`config.mk`:
```
export PLATFORM = asap7
export DESIGN_NAME = ternary_serial_adder
export DESIGN_NICKNAME = d
export VERILOG_FILES = /design/src/rtl/ternary_serial_adder.sv
export SDC_FILE = /design/constraint.sdc
export NUM_CORES = 1
export LEC_CHECK = 0
export BUFFER_PORTS_ARGS = -buffer_cell BUFx2_ASAP7_75t_R
export CORE_ASPECT_RATIO = 0.5
export CORE_MARGIN = 1.5
export CORE_UTILIZATION = 50
export CORNER = BC
export CTS_BUF_LIST = BUFx8_ASAP7_75t_R
export DETAILED_ROUTE_END_ITERATION = 6
export GPL_ROUTABILITY_DRIVEN = 0
export PLACE_DENSITY = 0.73
export SETUP_SLACK_MARGIN = 40.0
export SKIP_CTS_REPAIR_TIMING = 1
export SYNTH_ARGS = -nofsm -noshare
export SYNTH_HDL_FRONTEND = slang
export SYNTH_SLANG_ARGS = --single-unit
```
`constraint.sdc`:
```
# times in ps, capacitances in fF
create_clock -name clk -period 350 [get_ports clk]
set_clock_uncertainty 5 [all_clocks]
set_input_delay 87.5 -clock clk [delete_from_list [all_inputs] [get_ports clk]]
set_output_delay 87.5 -clock clk [all_outputs]
set_load 1 [all_outputs]
```
`src/rtl/ternary_serial_adder.sv`:
```
// ternary_serial_adder
//   Multi-digit unsigned ternary adder/subtractor. One binary-coded trit is
//   processed per clock, least significant first, with a registered carry.
//   Subtraction adds the digit-wise complement (2 - b) with a carry-in of 1.
//
// Ports
//   clk, rst_n : clock (rising edge), asynchronous active-low reset
//   start      : operation request, sampled only while busy = 0
//   sub        : 0 = a + b, 1 = a - b (latched with start)
//   a, b       : operands, trit i = [2i+1:2i], trit 0 least significant
//   busy       : operation in progress
//   done       : one-cycle completion pulse
//   sum        : result trits, same packing as the operands
//   cout       : add: carry out; sub: 1 = no borrow (a >= b)
//   err        : sticky flag, an illegal trit code (2'b11) was processed
module ternary_serial_adder #(
  parameter int unsigned DIGITS = 4
) (
  input  logic                  clk,
  input  logic                  rst_n,
  input  logic                  start,
  input  logic                  sub,
  input  logic [2*DIGITS-1:0]   a,
  input  logic [2*DIGITS-1:0]   b,
  output logic                  busy,
  output logic                  done,
  output logic [2*DIGITS-1:0]   sum,
  output logic                  cout,
  output logic                  err
);

  localparam int unsigned W     = 2 * DIGITS;
  localparam int unsigned IDX_W = (DIGITS > 1) ? $clog2(DIGITS) : 1;

  localparam logic [IDX_W-1:0] LAST_IDX = IDX_W'(DIGITS - 1);

  localparam logic [0:0] S_IDLE = 1'b0;
  localparam logic [0:0] S_RUN  = 1'b1;

  logic [0:0]       state_q, state_d;
  logic [W-1:0]     a_q, a_d;
  logic [W-1:0]     b_q, b_d;
  logic             sub_q, sub_d;
  logic [IDX_W-1:0] idx_q, idx_d;
  logic             carry_q, carry_d;
  logic             busy_d, done_d, cout_d, err_d;
  logic [W-1:0]     sum_d;

  // Single-trit datapath for the digit selected by idx_q
  logic [IDX_W:0] bit_pos;
  logic [1:0]     x_raw, y_raw;
  logic           x_ill, y_ill;
  logic [1:0]     x_val, y_val, y_eff;
  logic [2:0]     t_full;
  logic           t_ge3;
  logic [1:0]     t_mod;
  logic [W-1:0]   trit_mask;
  logic [W-1:0]   sum_upd;

  always_comb begin
    bit_pos   = {idx_q, 1'b0};
    x_raw     = 2'(a_q >> bit_pos);
    y_raw     = 2'(b_q >> bit_pos);
    x_ill     = (x_raw == 2'b11);
    y_ill     = (y_raw == 2'b11);
    // Illegal codes are flagged and then treated as trit value 0
    x_val     = x_ill ? 2'd0 : x_raw;
    y_val     = y_ill ? 2'd0 : y_raw;
    y_eff     = sub_q ? 2'(2'd2 - y_val) : y_val;
    t_full    = 3'(x_val) + 3'(y_eff) + 3'(carry_q);
    t_ge3     = (t_full >= 3'd3);
    t_mod     = t_ge3 ? 2'(t_full - 3'd3) : 2'(t_full);
    trit_mask = W'(2'b11) << bit_pos;
    sum_upd   = (sum & ~trit_mask) | (W'(t_mod) << bit_pos);
  end

  // Next-state and next-output logic
  always_comb begin
    state_d = state_q;
    a_d     = a_q;
    b_d     = b_q;
    sub_d   = sub_q;
    idx_d   = idx_q;
    carry_d = carry_q;
    busy_d  = busy;
    done_d  = 1'b0;
    sum_d   = sum;
    cout_d  = cout;
    err_d   = err;

    case (state_q)
      S_IDLE: begin
        if (start) begin
          a_d     = a;
          b_d     = b;
          sub_d   = sub;
          idx_d   = '0;
          carry_d = sub;
          sum_d   = '0;
          cout_d  = 1'b0;
          err_d   = 1'b0;
          busy_d  = 1'b1;
          state_d = S_RUN;
        end
      end
      S_RUN: begin
        sum_d   = sum_upd;
        carry_d = t_ge3;
        idx_d   = idx_q + IDX_W'(1);
        if (x_ill || y_ill) begin
          err_d = 1'b1;
        end
        if (idx_q == LAST_IDX) begin
          cout_d  = t_ge3;
          done_d  = 1'b1;
          busy_d  = 1'b0;
          idx_d   = '0;
          state_d = S_IDLE;
        end
      end
      default: begin
        state_d = S_IDLE;
        busy_d  = 1'b0;
      end
    endcase
  end

  // State and output registers
  always_ff @(posedge clk or negedge rst_n) begin
    if (!rst_n) begin
      state_q <= S_IDLE;
      a_q     <= '0;
      b_q     <= '0;
      sub_q   <= 1'b0;
      idx_q   <= '0;
      carry_q <= 1'b0;
      busy    <= 1'b0;
      done    <= 1'b0;
      sum     <= '0;
      cout    <= 1'b0;
      err     <= 1'b0;
    end else begin
      state_q <= state_d;
      a_q     <= a_d;
      b_q     <= b_d;
      sub_q   <= sub_d;
      idx_q   <= idx_d;
      carry_q <= carry_d;
      busy    <= busy_d;
      done    <= done_d;
      sum     <= sum_d;
      cout    <= cout_d;
      err     <= err_d;
    end
  end

endmodule
```
======== Word level (Yosys, flattened, before mapping) ========
Index checks and enable logic that the tools add are counted.
word-level totals
  register bits after elaboration ......... 33
  bits of input ports ..................... 20
  output and inout port bits .............. 12
  word-level logic and storage cells ...... 59
operators by class
  add/subtract/negate cells ............... 5
  $lt $le $gt $ge ......................... 1
  equal/unequal tests ..................... 6
  shift-type cells ........................ 4
  mux-type cells .......................... 24
  bitwise gates (word level) .............. 4
  reductions and logical operators ........ 4
operator list
  cell                                                                                 number
  8-bit one-hot mux with 2 select lines                                                1
  8-bit by 3-bit right shift with 2-bit output                                         2
  2-bit two-way mux                                                                    6
  1-bit two-way mux                                                                    10
  1-bit one-hot mux with 2 select lines                                                5
  8-bit AND                                                                            1
  8-bit two-way mux                                                                    1
  8-bit NOT                                                                            1
  8-bit bitwise OR                                                                     1
  2-bit by 3-bit left shift with 8-bit output                                          1
  2-bit by 3-bit left shift with 8-bit output, first input constant                    1
  2-bit == test, second input constant                                                 3
  2-bit AND reduction                                                                  3
  2-bit by 1-bit inequality test with 1-bit output, second input constant              2
  2-bit one-hot mux with 2 select lines                                                1
  2-bit by 2-bit adder with 3-bit output                                               1
  3-bit by 1-bit adder with 3-bit output                                               1
  3-bit by 2-bit greater-or-equal comparator with 1-bit output, second input constant  1
  2-bit by 1-bit adder with 2-bit output, second input constant                        1
  2-bit inequality test, second input constant                                         1
  2-bit subtractor, first input constant                                               1
  2-bit subtractor, second input constant                                              1
  1-bit logical OR                                                                     1
  1-bit NOT                                                                            1

======== Depth between registers and ports, before layout ========
Gate-level depths: netlist of the first run.
  word-level depth ........................ 12
  mapped depth ............................ 14
  mapped depth without buffers ............ 12

======== Worst setup path after synthesis of the first run ========
No wires, ideal clock.
  path kind ............................... flip-flop to flip-flop
  start point ............................. register idx_q[1]
  end point ............................... register sum[1]
  setup time .............................. 14.9 ps
  arrival ................................. 288.3 ps
  data required time ...................... 330.1 ps
  slack ................................... 41.8 ps
  cell stages (with the launch flop) ...... 14
  buffers on the path ..................... 2
  period minus slack after synthesis ...... 308.2 ps
  cell sequence ........................... DFFASRHQNx1 > BUFx6f > BUFx12f > AND2x2 > AO21x1 > OA21x2 > AND2x2 > FAx1 > INVx1 > FAx1 > AND2x2 > AO21x1 > NOR2x1 > AO32x1
on the way
  word-level cells in the longest chain between the ends .. 12
  elaborated cells between the ends (all ways) .. 19
  those cells by class .................... 4 x add/sub; 1 x order compare; 2 x eq/ne; 4 x shift; 5 x mux; 3 x bitwise
ends and longest elaborated chain
  element                                                                                           line    RTL
  start, declared                                                                                   44      logic [IDX_W-1:0] idx_q, idx_d;
  start signal, assigned                                                                            147     idx_q <= idx_d;
  8-bit by 3-bit right shift with 2-bit output                                                      63      y_raw = 2'(b_q >> bit_pos);
  2-bit == test                                                                                     65      y_ill = (y_raw == 2'b11);
  2-bit two-way mux                                                                                 68      y_val = y_ill ? 2'd0 : y_raw;
  2-bit subtractor                                                                                  69      y_eff = sub_q ? 2'(2'd2 - y_val) : y_val;
  2-bit two-way mux                                                                                 69
  2-bit by 2-bit adder with 3-bit output                                                            70      t_full = 3'(x_val) + 3'(y_eff) + 3'(carry_q);
  3-bit by 1-bit adder with 3-bit output                                                            70
  3-bit by 2-bit greater-or-equal comparator with 1-bit output or 2-bit subtractor (tied branches)  71, 72
  2-bit two-way mux                                                                                 72      t_mod = t_ge3 ? 2'(t_full - 3'd3) : 2'(t_full);
  2-bit by 3-bit left shift with 8-bit output                                                       74      sum_upd = (sum & ~trit_mask) | (W'(t_mod) << bit_pos);
  8-bit bitwise OR *                                                                                74
  8-bit one-hot mux with 2 select lines *                                                           91      case (state_q)
  end signal, assigned                                                                              151     sum <= sum_d;
  end, declared                                                                                     27      output logic [2*DIGITS-1:0] sum,
Every way passes the cells marked *; elsewhere a longest branch is shown, timed or not.
A chain may end at the register's enable or synchronous reset.

======== Worst setup path in the final report of the first run ========
Ends and elaborated chain as after synthesis.

==> results of run 1 <==
[through the flow]
step | std cells | setup WS (ps) | util (%) | area [sq um]
floorplan | 210 | 41.8 | - | 26.6
global placement | 270 | 32.0 | 60.2 | 29.2
detailed placement | 270 | 20.9 | 60.2 | 29.2
CTS | 277 | 18.6 | 62.5 | 30.3
global route | 284 | 20.7 | 63.9 | 31.0
finish | 284 | 28.9 | 63.9 | 31.0
[critical path, cell delays in order, from the launching register on]
cell and delay (ps):
DFFASRHQNx1 51, BUFx3 23, NAND2x1 6, OA211x2 25, AO21x2 24, AND2x4 18, FAx1 15, INVx1 12
FAx1 53, AND2x2 24, AO21x1 19, NOR2x1 11, AO32x1 20
[cell families (layout without fill, tap and decap cells)]
kind of cell / Yosys count / count (layout) / share of synthesized area [%]
buffers and inverters: 38 / 76 / 8.79
other: 1 / 33 / 0.174
AO/OA/AOI/OAI: 54 / 54 / 21.8
XOR/XNOR: 2 / 2 / 1.33
adder cells (fa/ha/maj): 2 / 2 / 1.62
AND/OR/NAND/NOR: 48 / 48 / 16.7
flip-flops: 33 / 33 / 49.6
[worst min-delay path by stage]
stage / end / start / depth (start not counted)
final: sum[3]$_DFFE_PN0P_ / sum[3]$_DFFE_PN0P_ / 2
after global routing: sum[7]$_DFFE_PN0P_ / sum[7]$_DFFE_PN0P_ / 2
after CTS: sum[3]$_DFFE_PN0P_ / sum[3]$_DFFE_PN0P_ / 2
after detailed placement: sum[3]$_DFFE_PN0P_ / sum[3]$_DFFE_PN0P_ / 2
after global placement: sum[1]$_DFFE_PN0P_ / sum[1]$_DFFE_PN0P_ / 2
after floorplan: sum[6]$_DFFE_PN0P_ / sum[6]$_DFFE_PN0P_ / 2
[area by class of cell]
type | instances | share of cell area, %
clock buffers | 6 | 3.38
clock inverters | 1 | 0.141
inverters | 29 | 4.23
multi-input cells | 106 | 33.9
flip-flops and latches | 33 | 40.3
well taps | 36 | 3.38
tie cells | 33 | 4.65
repair buffers | 40 | 10.0
[routing by layer]
layer | vias to the layer above | part of all wire [%] | global-route usage (%) | wire length, um
M2 | 964 | 40 | 13.1 | 184
M3 | 110 | 44 | 9.37 | 205
M1 | 682 | - | - | -
M4 | 20 | 11 | 2.46 | 52
M6 | 0 | 0 | 0 | 0
M7 | - | 0 | 0 | 0
M5 | 0 | 4.5 | 2.50 | 21
[layout by cell type (no fill, tap or decap)]
master	n
AO32x1	7
AO21x2	2
DFFASRHQNx1	33
XNOR2x1	1
AO22x2	1
OA21x2	3
OAI21x1	5
AO21x1	30
NAND2x1	9
FAx1	2
NOR2x1	17
BUFx8	6
INVx1	27
AND3x1	10
AO22x1	1
OA211x2	3
TIEHIx1	33
INVx2	3
BUFx6f	1
AND2x4	1
AO211x2	1
XOR2x2	1
AOI21x1	1
AND2x2	7
BUFx3	8
OR3x1	4
BUFx2	31
[registers in the layout, indices dropped and copies added, names as in the netlist]
register,cells
cout,1
sum,8
sub_q,1
carry_q,1
a_q,8
done,1
err,1
idx_q,2
busy,1
b_q,8
state_q,1
[synthesized netlist by cell type, drive strengths merged]
master / instances / area share [%]
DFFASRHQN: 33 / 50
AO21: 32 / 11
INV: 29 / 5.1
NOR2: 17 / 5.9
AND3: 10 / 3.5
BUF: 9 / 3.6
NAND2: 9 / 3.1
AND2: 8 / 2.8
AO32: 7 / 3.2
OAI21: 5 / 2.3
OR3: 4 / 1.4
OA211: 3 / 1.4
OA21: 3 / 1.2
AO22: 2 / 1.1
FA: 2 / 1.6
AO211: 1 / 0.93
AOI21: 1 / 0.46
TIEHI: 1 / 0.17
XNOR2: 1 / 0.69
XOR2: 1 / 0.64
==> impl_metrics.tcl, run 1 <==
set metrics [dict create \
    status "completed" \
    arrival_ps 337 \
    r2r_end "sum[1]$_DFFE_PN0P_" \
    ctsRootBufferMaster "BUFx8" \
    grt_pass1_wl_um 750 \
    finalSetupViolCount 0 \
    tritoncts "done" \
    crit_required_ps 366 \
    drt-total-wl_um 464 \
    worstPathMaxFanout 6 \
    die-area_sq_um 105 \
    startpoint "idx_q[1]$_DFFE_PN0P_" \
    tns_ps 0 \
    cp-end-kind "register" \
    final_nets 270 \
    cts_buffers 5 \
    synthCells 178 \
    place_hpwl_um 333 \
    via_per_inst 6.25 \
    crit_type "reg2reg" \
    grt.total_usage_pct 5.51 \
    syn_area_sq_um 25.2 \
    clkTransAtPathRegs_ps 10 \
    reg2reg_depth 12 \
    slew_headroom_pct 57.8 \
    syn_area_per_cell_sq_um 0.142 \
    die_w_um 13.0 \
    hold_viol_final 0 \
    portBuffers 31 \
    yosysSeqAreaShare_pct 49.6 \
    diodes 0 \
    r2r_slack_ps 29 \
    setup.worst_path.end "sum[1]$_DFFE_PN0P_" \
    firstDrtPassIters 3 \
    clkSinkCount 33 \
    drt_iter0_drc 92 \
    hold_slack_ps 41.7 \
    cp-start-kind "register" \
    reg2reg_from "idx_q[1]$_DFFE_PN0P_" \
    io_pins 32 \
    grt_max_degree 34 \
    chipHeight_um 8.02 \
    start_util_pct 51.9 \
    synth.ff_latch_count 33 \
    remaining_drc_errors 0 \
    finalCritPeriodShare_pct 91.7 \
    num_vias 1776 \
    avgRoutedWirePerCell_um 1.63 \
    maxSlewViolCount 0 \
    drive_gt1_share_pct 27.4 \
    seqCellArea_sq_um 12.5 \
    drt.antenna.violating_nets 0 \
    ys_warn_count 1 \
    cts_buffer_depth 2 \
    clock_latency_ps 35 \
    fmax_mhz 3110 \
    min_period_ps 321 \
    cts.htree.levels 2 \
    synth.distinct_cells 25 \
    n_fill_cell 258 \
    drv_cap 0 \
    grt_overflow 0 \
    hold_path.class "reg2reg" \
    rows 18 \
    grt_pass1_vias 1593 \
    multi_input_area_sq_um 10.5 \
    rsz0062_at_grt "yes" \
    worstMarginPinSlew_ps 135 \
    core_region_area_sq_um 48.6 \
    area_delta_synth_final_pct 23.1 \
]
Power of run 1 is left out: the tool's default activity adds up to more than one toggle a clock period on the data nets, which glitch-free logic cannot reach.
==> run 2, diff against run 1 <==
--- a/config.mk
+++ b/config.mk
@@ -5,7 +5,7 @@
 export SDC_FILE = /design/constraint.sdc
 export NUM_CORES = 1
 export LEC_CHECK = 0
-export BUFFER_PORTS_ARGS = -buffer_cell BUFx2_ASAP7_75t_R
+export BUFFER_PORTS_ARGS = -buffer_cell BUFx4_ASAP7_75t_R
 export CORE_ASPECT_RATIO = 0.5
 export CORE_MARGIN = 1.5
 export CORE_UTILIZATION = 50
==> constraint.sdc (replaced) <==
# times in ps, capacitances in fF
create_clock -name clk -period 410 [get_ports clk]
set_clock_uncertainty 5 [all_clocks]
set_input_delay 102.5 -clock clk [delete_from_list [all_inputs] [get_ports clk]]
set_output_delay 102.5 -clock clk [all_outputs]
set_load 1 [all_outputs]
==> impl_metrics.tcl, run 2 (synthesis gave the netlist of run 1 again) <==
set metrics [dict create \
    path_delay_family "compound AO/OA/AOI/OAI gates" \
    layout_common_cells "DFFASRHQNx1 (33), TIEHIx1 (33), AO21x1 (31), BUFx4 (31), INVx1 (30)" \
    hold_slack_ps 41.8 \
    drive_gt1_share_pct 24.0 \
    post-place-cells 270 \
    power.share.switching_pct 40.1 \
    chipHeight_um 8.02 \
    grt_max_degree 34 \
    hold_viol_final 0 \
    die_w_um 13.0 \
    crit_required_ps 426 \
    maxSlewViolCount 0 \
    start_util_pct 51.9 \
    placedInstanceArea_sq_um 30.1 \
    cp-start-kind "register" \
    slew_headroom_pct 58.4 \
    grt_overflow 0 \
    netSwitchingPower_uw 335 \
    ctsRootBufferMaster "BUFx8" \
    critPathBufInv 2 \
    ir_drop_mv 8.99 \
    reg.largest.list "a_q (8), b_q (8), sum (8)" \
    crit_type "reg2reg" \
    finalCritPeriodShare_pct 85.5 \
    layoutNonFillerInstCount 278 \
    clkTransAtPathRegs_ps 11 \
    p_clk_share_pct 11.7 \
    tns_ps 0 \
    hold_path.class "reg2reg" \
    place_hpwl_um 332 \
    slowest_delay_ps 67 \
    path_common_cell "AND2x2" \
    fmax_mhz 2850 \
    finalSetupViolCount 0 \
    arrival_ps 367 \
    via_per_inst 6.10 \
    num_vias 1695 \
    cts_buffers 5 \
    drv_cap 0 \
    io_pins 32 \
    firstDrtPassIters 2 \
    tritoncts "done" \
    clkSinkCount 33 \
    power.total_uw 836 \
    pwr-share-seq_pct 28.5 \
    worstPathMaxFanout 14 \
    power_leakage_uw 0.0146 \
    crit_cells 12 \
    grt.total_usage_pct 5.32 \
    grt_pass1_wl_um 729 \
    worstMarginPinSlew_ps 133 \
    rsz0062_at_grt "no" \
    avgRoutedWirePerCell_um 1.56 \
    intPower_uw 501 \
    drt_iter0_drc 69 \
    cts.htree.levels 2 \
    reg2reg_depth 12 \
    hold_path_depth 2 \
    core_region_area_sq_um 48.6 \
    p_per_area_nw_per_um2 26900 \
    remaining_drc_errors 0 \
    cp_cell_sequence "BUFx6f > AND2x2 > AO21x1 > OA21x2 > AND2x2 > FAx1 > INVx1 > FAx1 > AND2x2 > AO21x1 > NOR2x1 > AO32x1" \
    n_fill_cell 294 \
    drt-total-wl_um 435 \
    grt_pass1_vias 1584 \
    final_nets 263 \
    rows 18 \
    fin_area_sq_um 31.1 \
    critPathSlowestCell "DFFASRHQNx1" \
    clock_latency_ps 36 \
    portBuffers 31 \
    cts_buffer_depth 2 \
    status "completed" \
    area_delta_synth_final_pct 23.5 \
    diodes 0 \
    die-area_sq_um 105 \
    p_comb_share_pct 59.8 \
    cp-end-kind "register" \
    drt.antenna.violating_nets 0 \
    min_period_ps 350 \
]
-- run 2: cell types whose count changed in the layout (fill, tap and decap cells not counted), moves of 3 or more --
| cell | delta |
|---|---|
| INVx1 | +3 |
| BUFx2 | -31 |
| BUFx4 | +31 |
| BUFx3 | -7 |
-- run 2: worst paths after layout --
check,to,startpoint,slack (ps)
worst max-delay path,sum[5]$_DFFE_PN0P_,idx_q[1]$_DFFE_PN0P_,60
worst min-delay path,sum[1]$_DFFE_PN0P_,sum[1]$_DFFE_PN0P_,42
worst max register to register,sum[5]$_DFFE_PN0P_,idx_q[1]$_DFFE_PN0P_,60
worst min register to register,sum[1]$_DFFE_PN0P_,sum[1]$_DFFE_PN0P_,42
max in group asynchronous,state_q$_DFF_PN0_,rst_n,312
min in group asynchronous,sum[0]$_DFFE_PN0P_,rst_n,72
-- run 2: layer usage --
| metal | global-route usage [%] | vias to the layer above | part of all wire, % | routed length (um) |
|---|---|---|---|---|
| M1 | - | 670 | - | - |
| M2 | 12.2 | 933 | 41 | 178 |
| M3 | 9.49 | 74 | 46 | 200 |
| M4 | 2.50 | 18 | 8.7 | 38 |
| M5 | 2.11 | 0 | 4.1 | 18 |
| M6 | 0 | 0 | 0 | 0 |
| M7 | 0 | - | 0 | 0 |
-- run 2: layout make-up --
cell class              count  area, sq um  area share, %
clock buffers               5        0.875           2.81
tie cells                  33         1.44           4.63
well taps                  36         1.05           3.37
clock inverters             3        0.131          0.421
flip-flops and latches     33         12.5           40.2
repair buffers             33         3.40           10.9
multi-input cells         106         10.4           33.5
inverters                  29         1.30           4.17
-- run 2: worst min-delay path: cells and delay by family, from the launching register on --
kind            cells  cell delay [ps]
buf+inv             1                7
flops               1               37
compound gates      1               14
-- run 2: per-stage QoR --
step	worst slack [ps]	util, %
finish	59.5	64.1
global route	47.8	64.1
CTS	59.6	64.1
detailed placement	61.3	62.1
global placement	70.4	62.1
floorplan	102	-
-- run 2: power by group through the flow --
stage                     Clock, uW  Combinational (uW)  Sequential, uW
after floorplan                   0                 455             225
after global placement            0                 492             240
final                          98.0                 500             238
after detailed placement          0                 501             241
after CTS                      98.5                 502             239
after global routing            103                 525             241
Note: power is estimated with default switching activity, not from simulation.
==> run 3, diff against run 2 <==
--- a/config.mk
+++ b/config.mk
@@ -5,16 +5,16 @@
 export SDC_FILE = /design/constraint.sdc
 export NUM_CORES = 1
 export LEC_CHECK = 0
-export BUFFER_PORTS_ARGS = -buffer_cell BUFx4_ASAP7_75t_R
 export CORE_ASPECT_RATIO = 0.5
 export CORE_MARGIN = 1.5
 export CORE_UTILIZATION = 50
 export CORNER = BC
 export CTS_BUF_LIST = BUFx8_ASAP7_75t_R
 export DETAILED_ROUTE_END_ITERATION = 6
+export DONT_BUFFER_PORTS = 1
 export GPL_ROUTABILITY_DRIVEN = 0
-export PLACE_DENSITY = 0.73
-export SETUP_SLACK_MARGIN = 40.0
+export PLACE_DENSITY = 0.68
+export SETUP_SLACK_MARGIN = 10.0
 export SKIP_CTS_REPAIR_TIMING = 1
 export SYNTH_ARGS = -nofsm -noshare
 export SYNTH_HDL_FRONTEND = slang
==> impl_metrics.tcl, run 3 (synthesis gave the netlist of run 1 again) <==
set metrics [dict create \
    avgRoutedWirePerCell_um 1.73 \
    startpoint "idx_q[1]$_DFFE_PN0P_" \
    arrival_ps 376 \
    r2r_slack_ps 50 \
    slew_headroom_pct 57.5 \
    min_period_ps 360 \
    cts_buffers 5 \
    maxSlewViolCount 0 \
    drt_iter0_drc 39 \
    hold_viol_final 0 \
    drv_cap 0 \
    layout_common_cells "DFFASRHQNx1 (33), TIEHIx1 (33), AO21x1 (31), INVx1 (30), NOR2x1 (17)" \
    start_util_pct 51.9 \
    grt_pass1_vias 1527 \
    portBuffers 0 \
    final_nets 232 \
    rsz0062_at_grt "no" \
    crit_cells 11 \
    clkTransAtPathRegs_ps 11 \
    remaining_drc_errors 0 \
    grt_max_degree 34 \
    cp-start-kind "register" \
    clkSinkCount 33 \
    cts_buffer_depth 2 \
    via_per_inst 6.46 \
    finalSetupViolCount 0 \
    crit_required_ps 426 \
    area_delta_synth_final_pct 10.8 \
    fmax_mhz 2780 \
    reg2reg_from "idx_q[1]$_DFFE_PN0P_" \
    grt_pass1_wl_um 707 \
    reg.largest.list "a_q (8), b_q (8), sum (8)" \
    drt.antenna.violating_nets 0 \
    num_vias 1595 \
    slowest_delay_ps 79 \
    worstMarginPinSlew_ps 136 \
    cp_cell_sequence "INVx1 > AO21x1 > OA21x2 > AND2x2 > FAx1 > INVx1 > FAx1 > AND2x2 > AO21x1 > NOR2x1 > AO32x1" \
    place_hpwl_um 328 \
    rows 18 \
    critPathBufInv 2 \
    critPathSlowestCell "DFFASRHQNx1" \
    pre_cts_ws_ps 53.2 \
    cp-end-kind "register" \
    tns_ps 0 \
    setup.worst_path.end "sum[5]$_DFFE_PN0P_" \
    grt.total_usage_pct 5.35 \
    die_w_um 13.0 \
    crit_type "reg2reg" \
    drt-total-wl_um 428 \
    worstPathMaxFanout 16 \
    r2r_end "sum[5]$_DFFE_PN0P_" \
    finish.utilization_pct 57.5 \
    grt_overflow 0 \
    setup_ws_ps 50.0 \
    chipHeight_um 8.02 \
    finalCritPeriodShare_pct 87.8 \
    cts.htree.levels 2 \
    path_delay_family "compound AO/OA/AOI/OAI gates" \
    hold_path.class "reg2reg" \
    firstDrtPassIters 3 \
    status "completed" \
    core_region_area_sq_um 48.6 \
    diodes 0 \
    clock_latency_ps 36 \
    tritoncts "done" \
    reg2reg_depth 11 \
    drive_gt1_share_pct 12.8 \
    die-area_sq_um 105 \
    ctsRootBufferMaster "BUFx8" \
    io_pins 32 \
]
[run 3: cell types whose count changed in the layout (fill, tap and decap cells not counted), sizes merged]
| cell | change |
|---|---|
| BUF | -31 |
[run 3: routing by layer]
metal | wire (um) | vias to the layer above | part of all wire [%] | track usage (%)
M1 | - | 608 | - | -
M2 | 153 | 864 | 36 | 11.1
M3 | 180 | 101 | 42 | 9.19
M4 | 67 | 22 | 16 | 3.46
M5 | 27 | 0 | 6.3 | 2.97
M6 | 0 | 0 | 0 | 0
M7 | 0 | - | 0 | 0
[run 3: worst register-to-register path: stages, from the launching register on]
cell and delay, ps:
DFFASRHQNx1 79, INVx1 38, AO21x1 26, OA21x2 22, AND2x2 19, FAx1 16, INVx1 13, FAx1 51
AND2x2 25, AO21x1 20, NOR2x1 12, AO32x1 20
[run 3: through the flow]
step / hold slack, ps / area, sq um / std cells
after floorplan: 39.5 / 26.6 / 210
after global routing: 42.5 / 27.9 / 247
after global placement: 41.5 / 26.9 / 239
final: 43.2 / 27.9 / 247
after CTS: 43.1 / 27.9 / 247
after detailed placement: 42.6 / 26.9 / 239
[run 3: cell type report]
type / count / area, sq um
clock inverter: 3 / 0.131
inverter: 29 / 1.30
tie: 33 / 1.44
multi-input combinational: 106 / 10.4
tap: 36 / 1.05
timing repair buffer: 2 / 0.175
sequential: 33 / 12.5
clock buffer: 5 / 0.875
fill: 281 / 20.6
[run 3: worst min path at each step]
stage / startpoint / slack [ps] / to / cells past startpoint
2_1_floorplan: sum[6]$_DFFE_PN0P_ / 40 / sum[6]$_DFFE_PN0P_ / 2
3_3_place_gp: sum[6]$_DFFE_PN0P_ / 41 / sum[6]$_DFFE_PN0P_ / 2
3_5_place_dp: sum[6]$_DFFE_PN0P_ / 43 / sum[6]$_DFFE_PN0P_ / 2
4_1_cts: sum[7]$_DFFE_PN0P_ / 43 / sum[7]$_DFFE_PN0P_ / 2
5_1_grt: rst_n / 43 / sum[2]$_DFFE_PN0P_ / 0
6_report: sum[6]$_DFFE_PN0P_ / 43 / sum[6]$_DFFE_PN0P_ / 2
Power of run 3 is left out for the same reason.
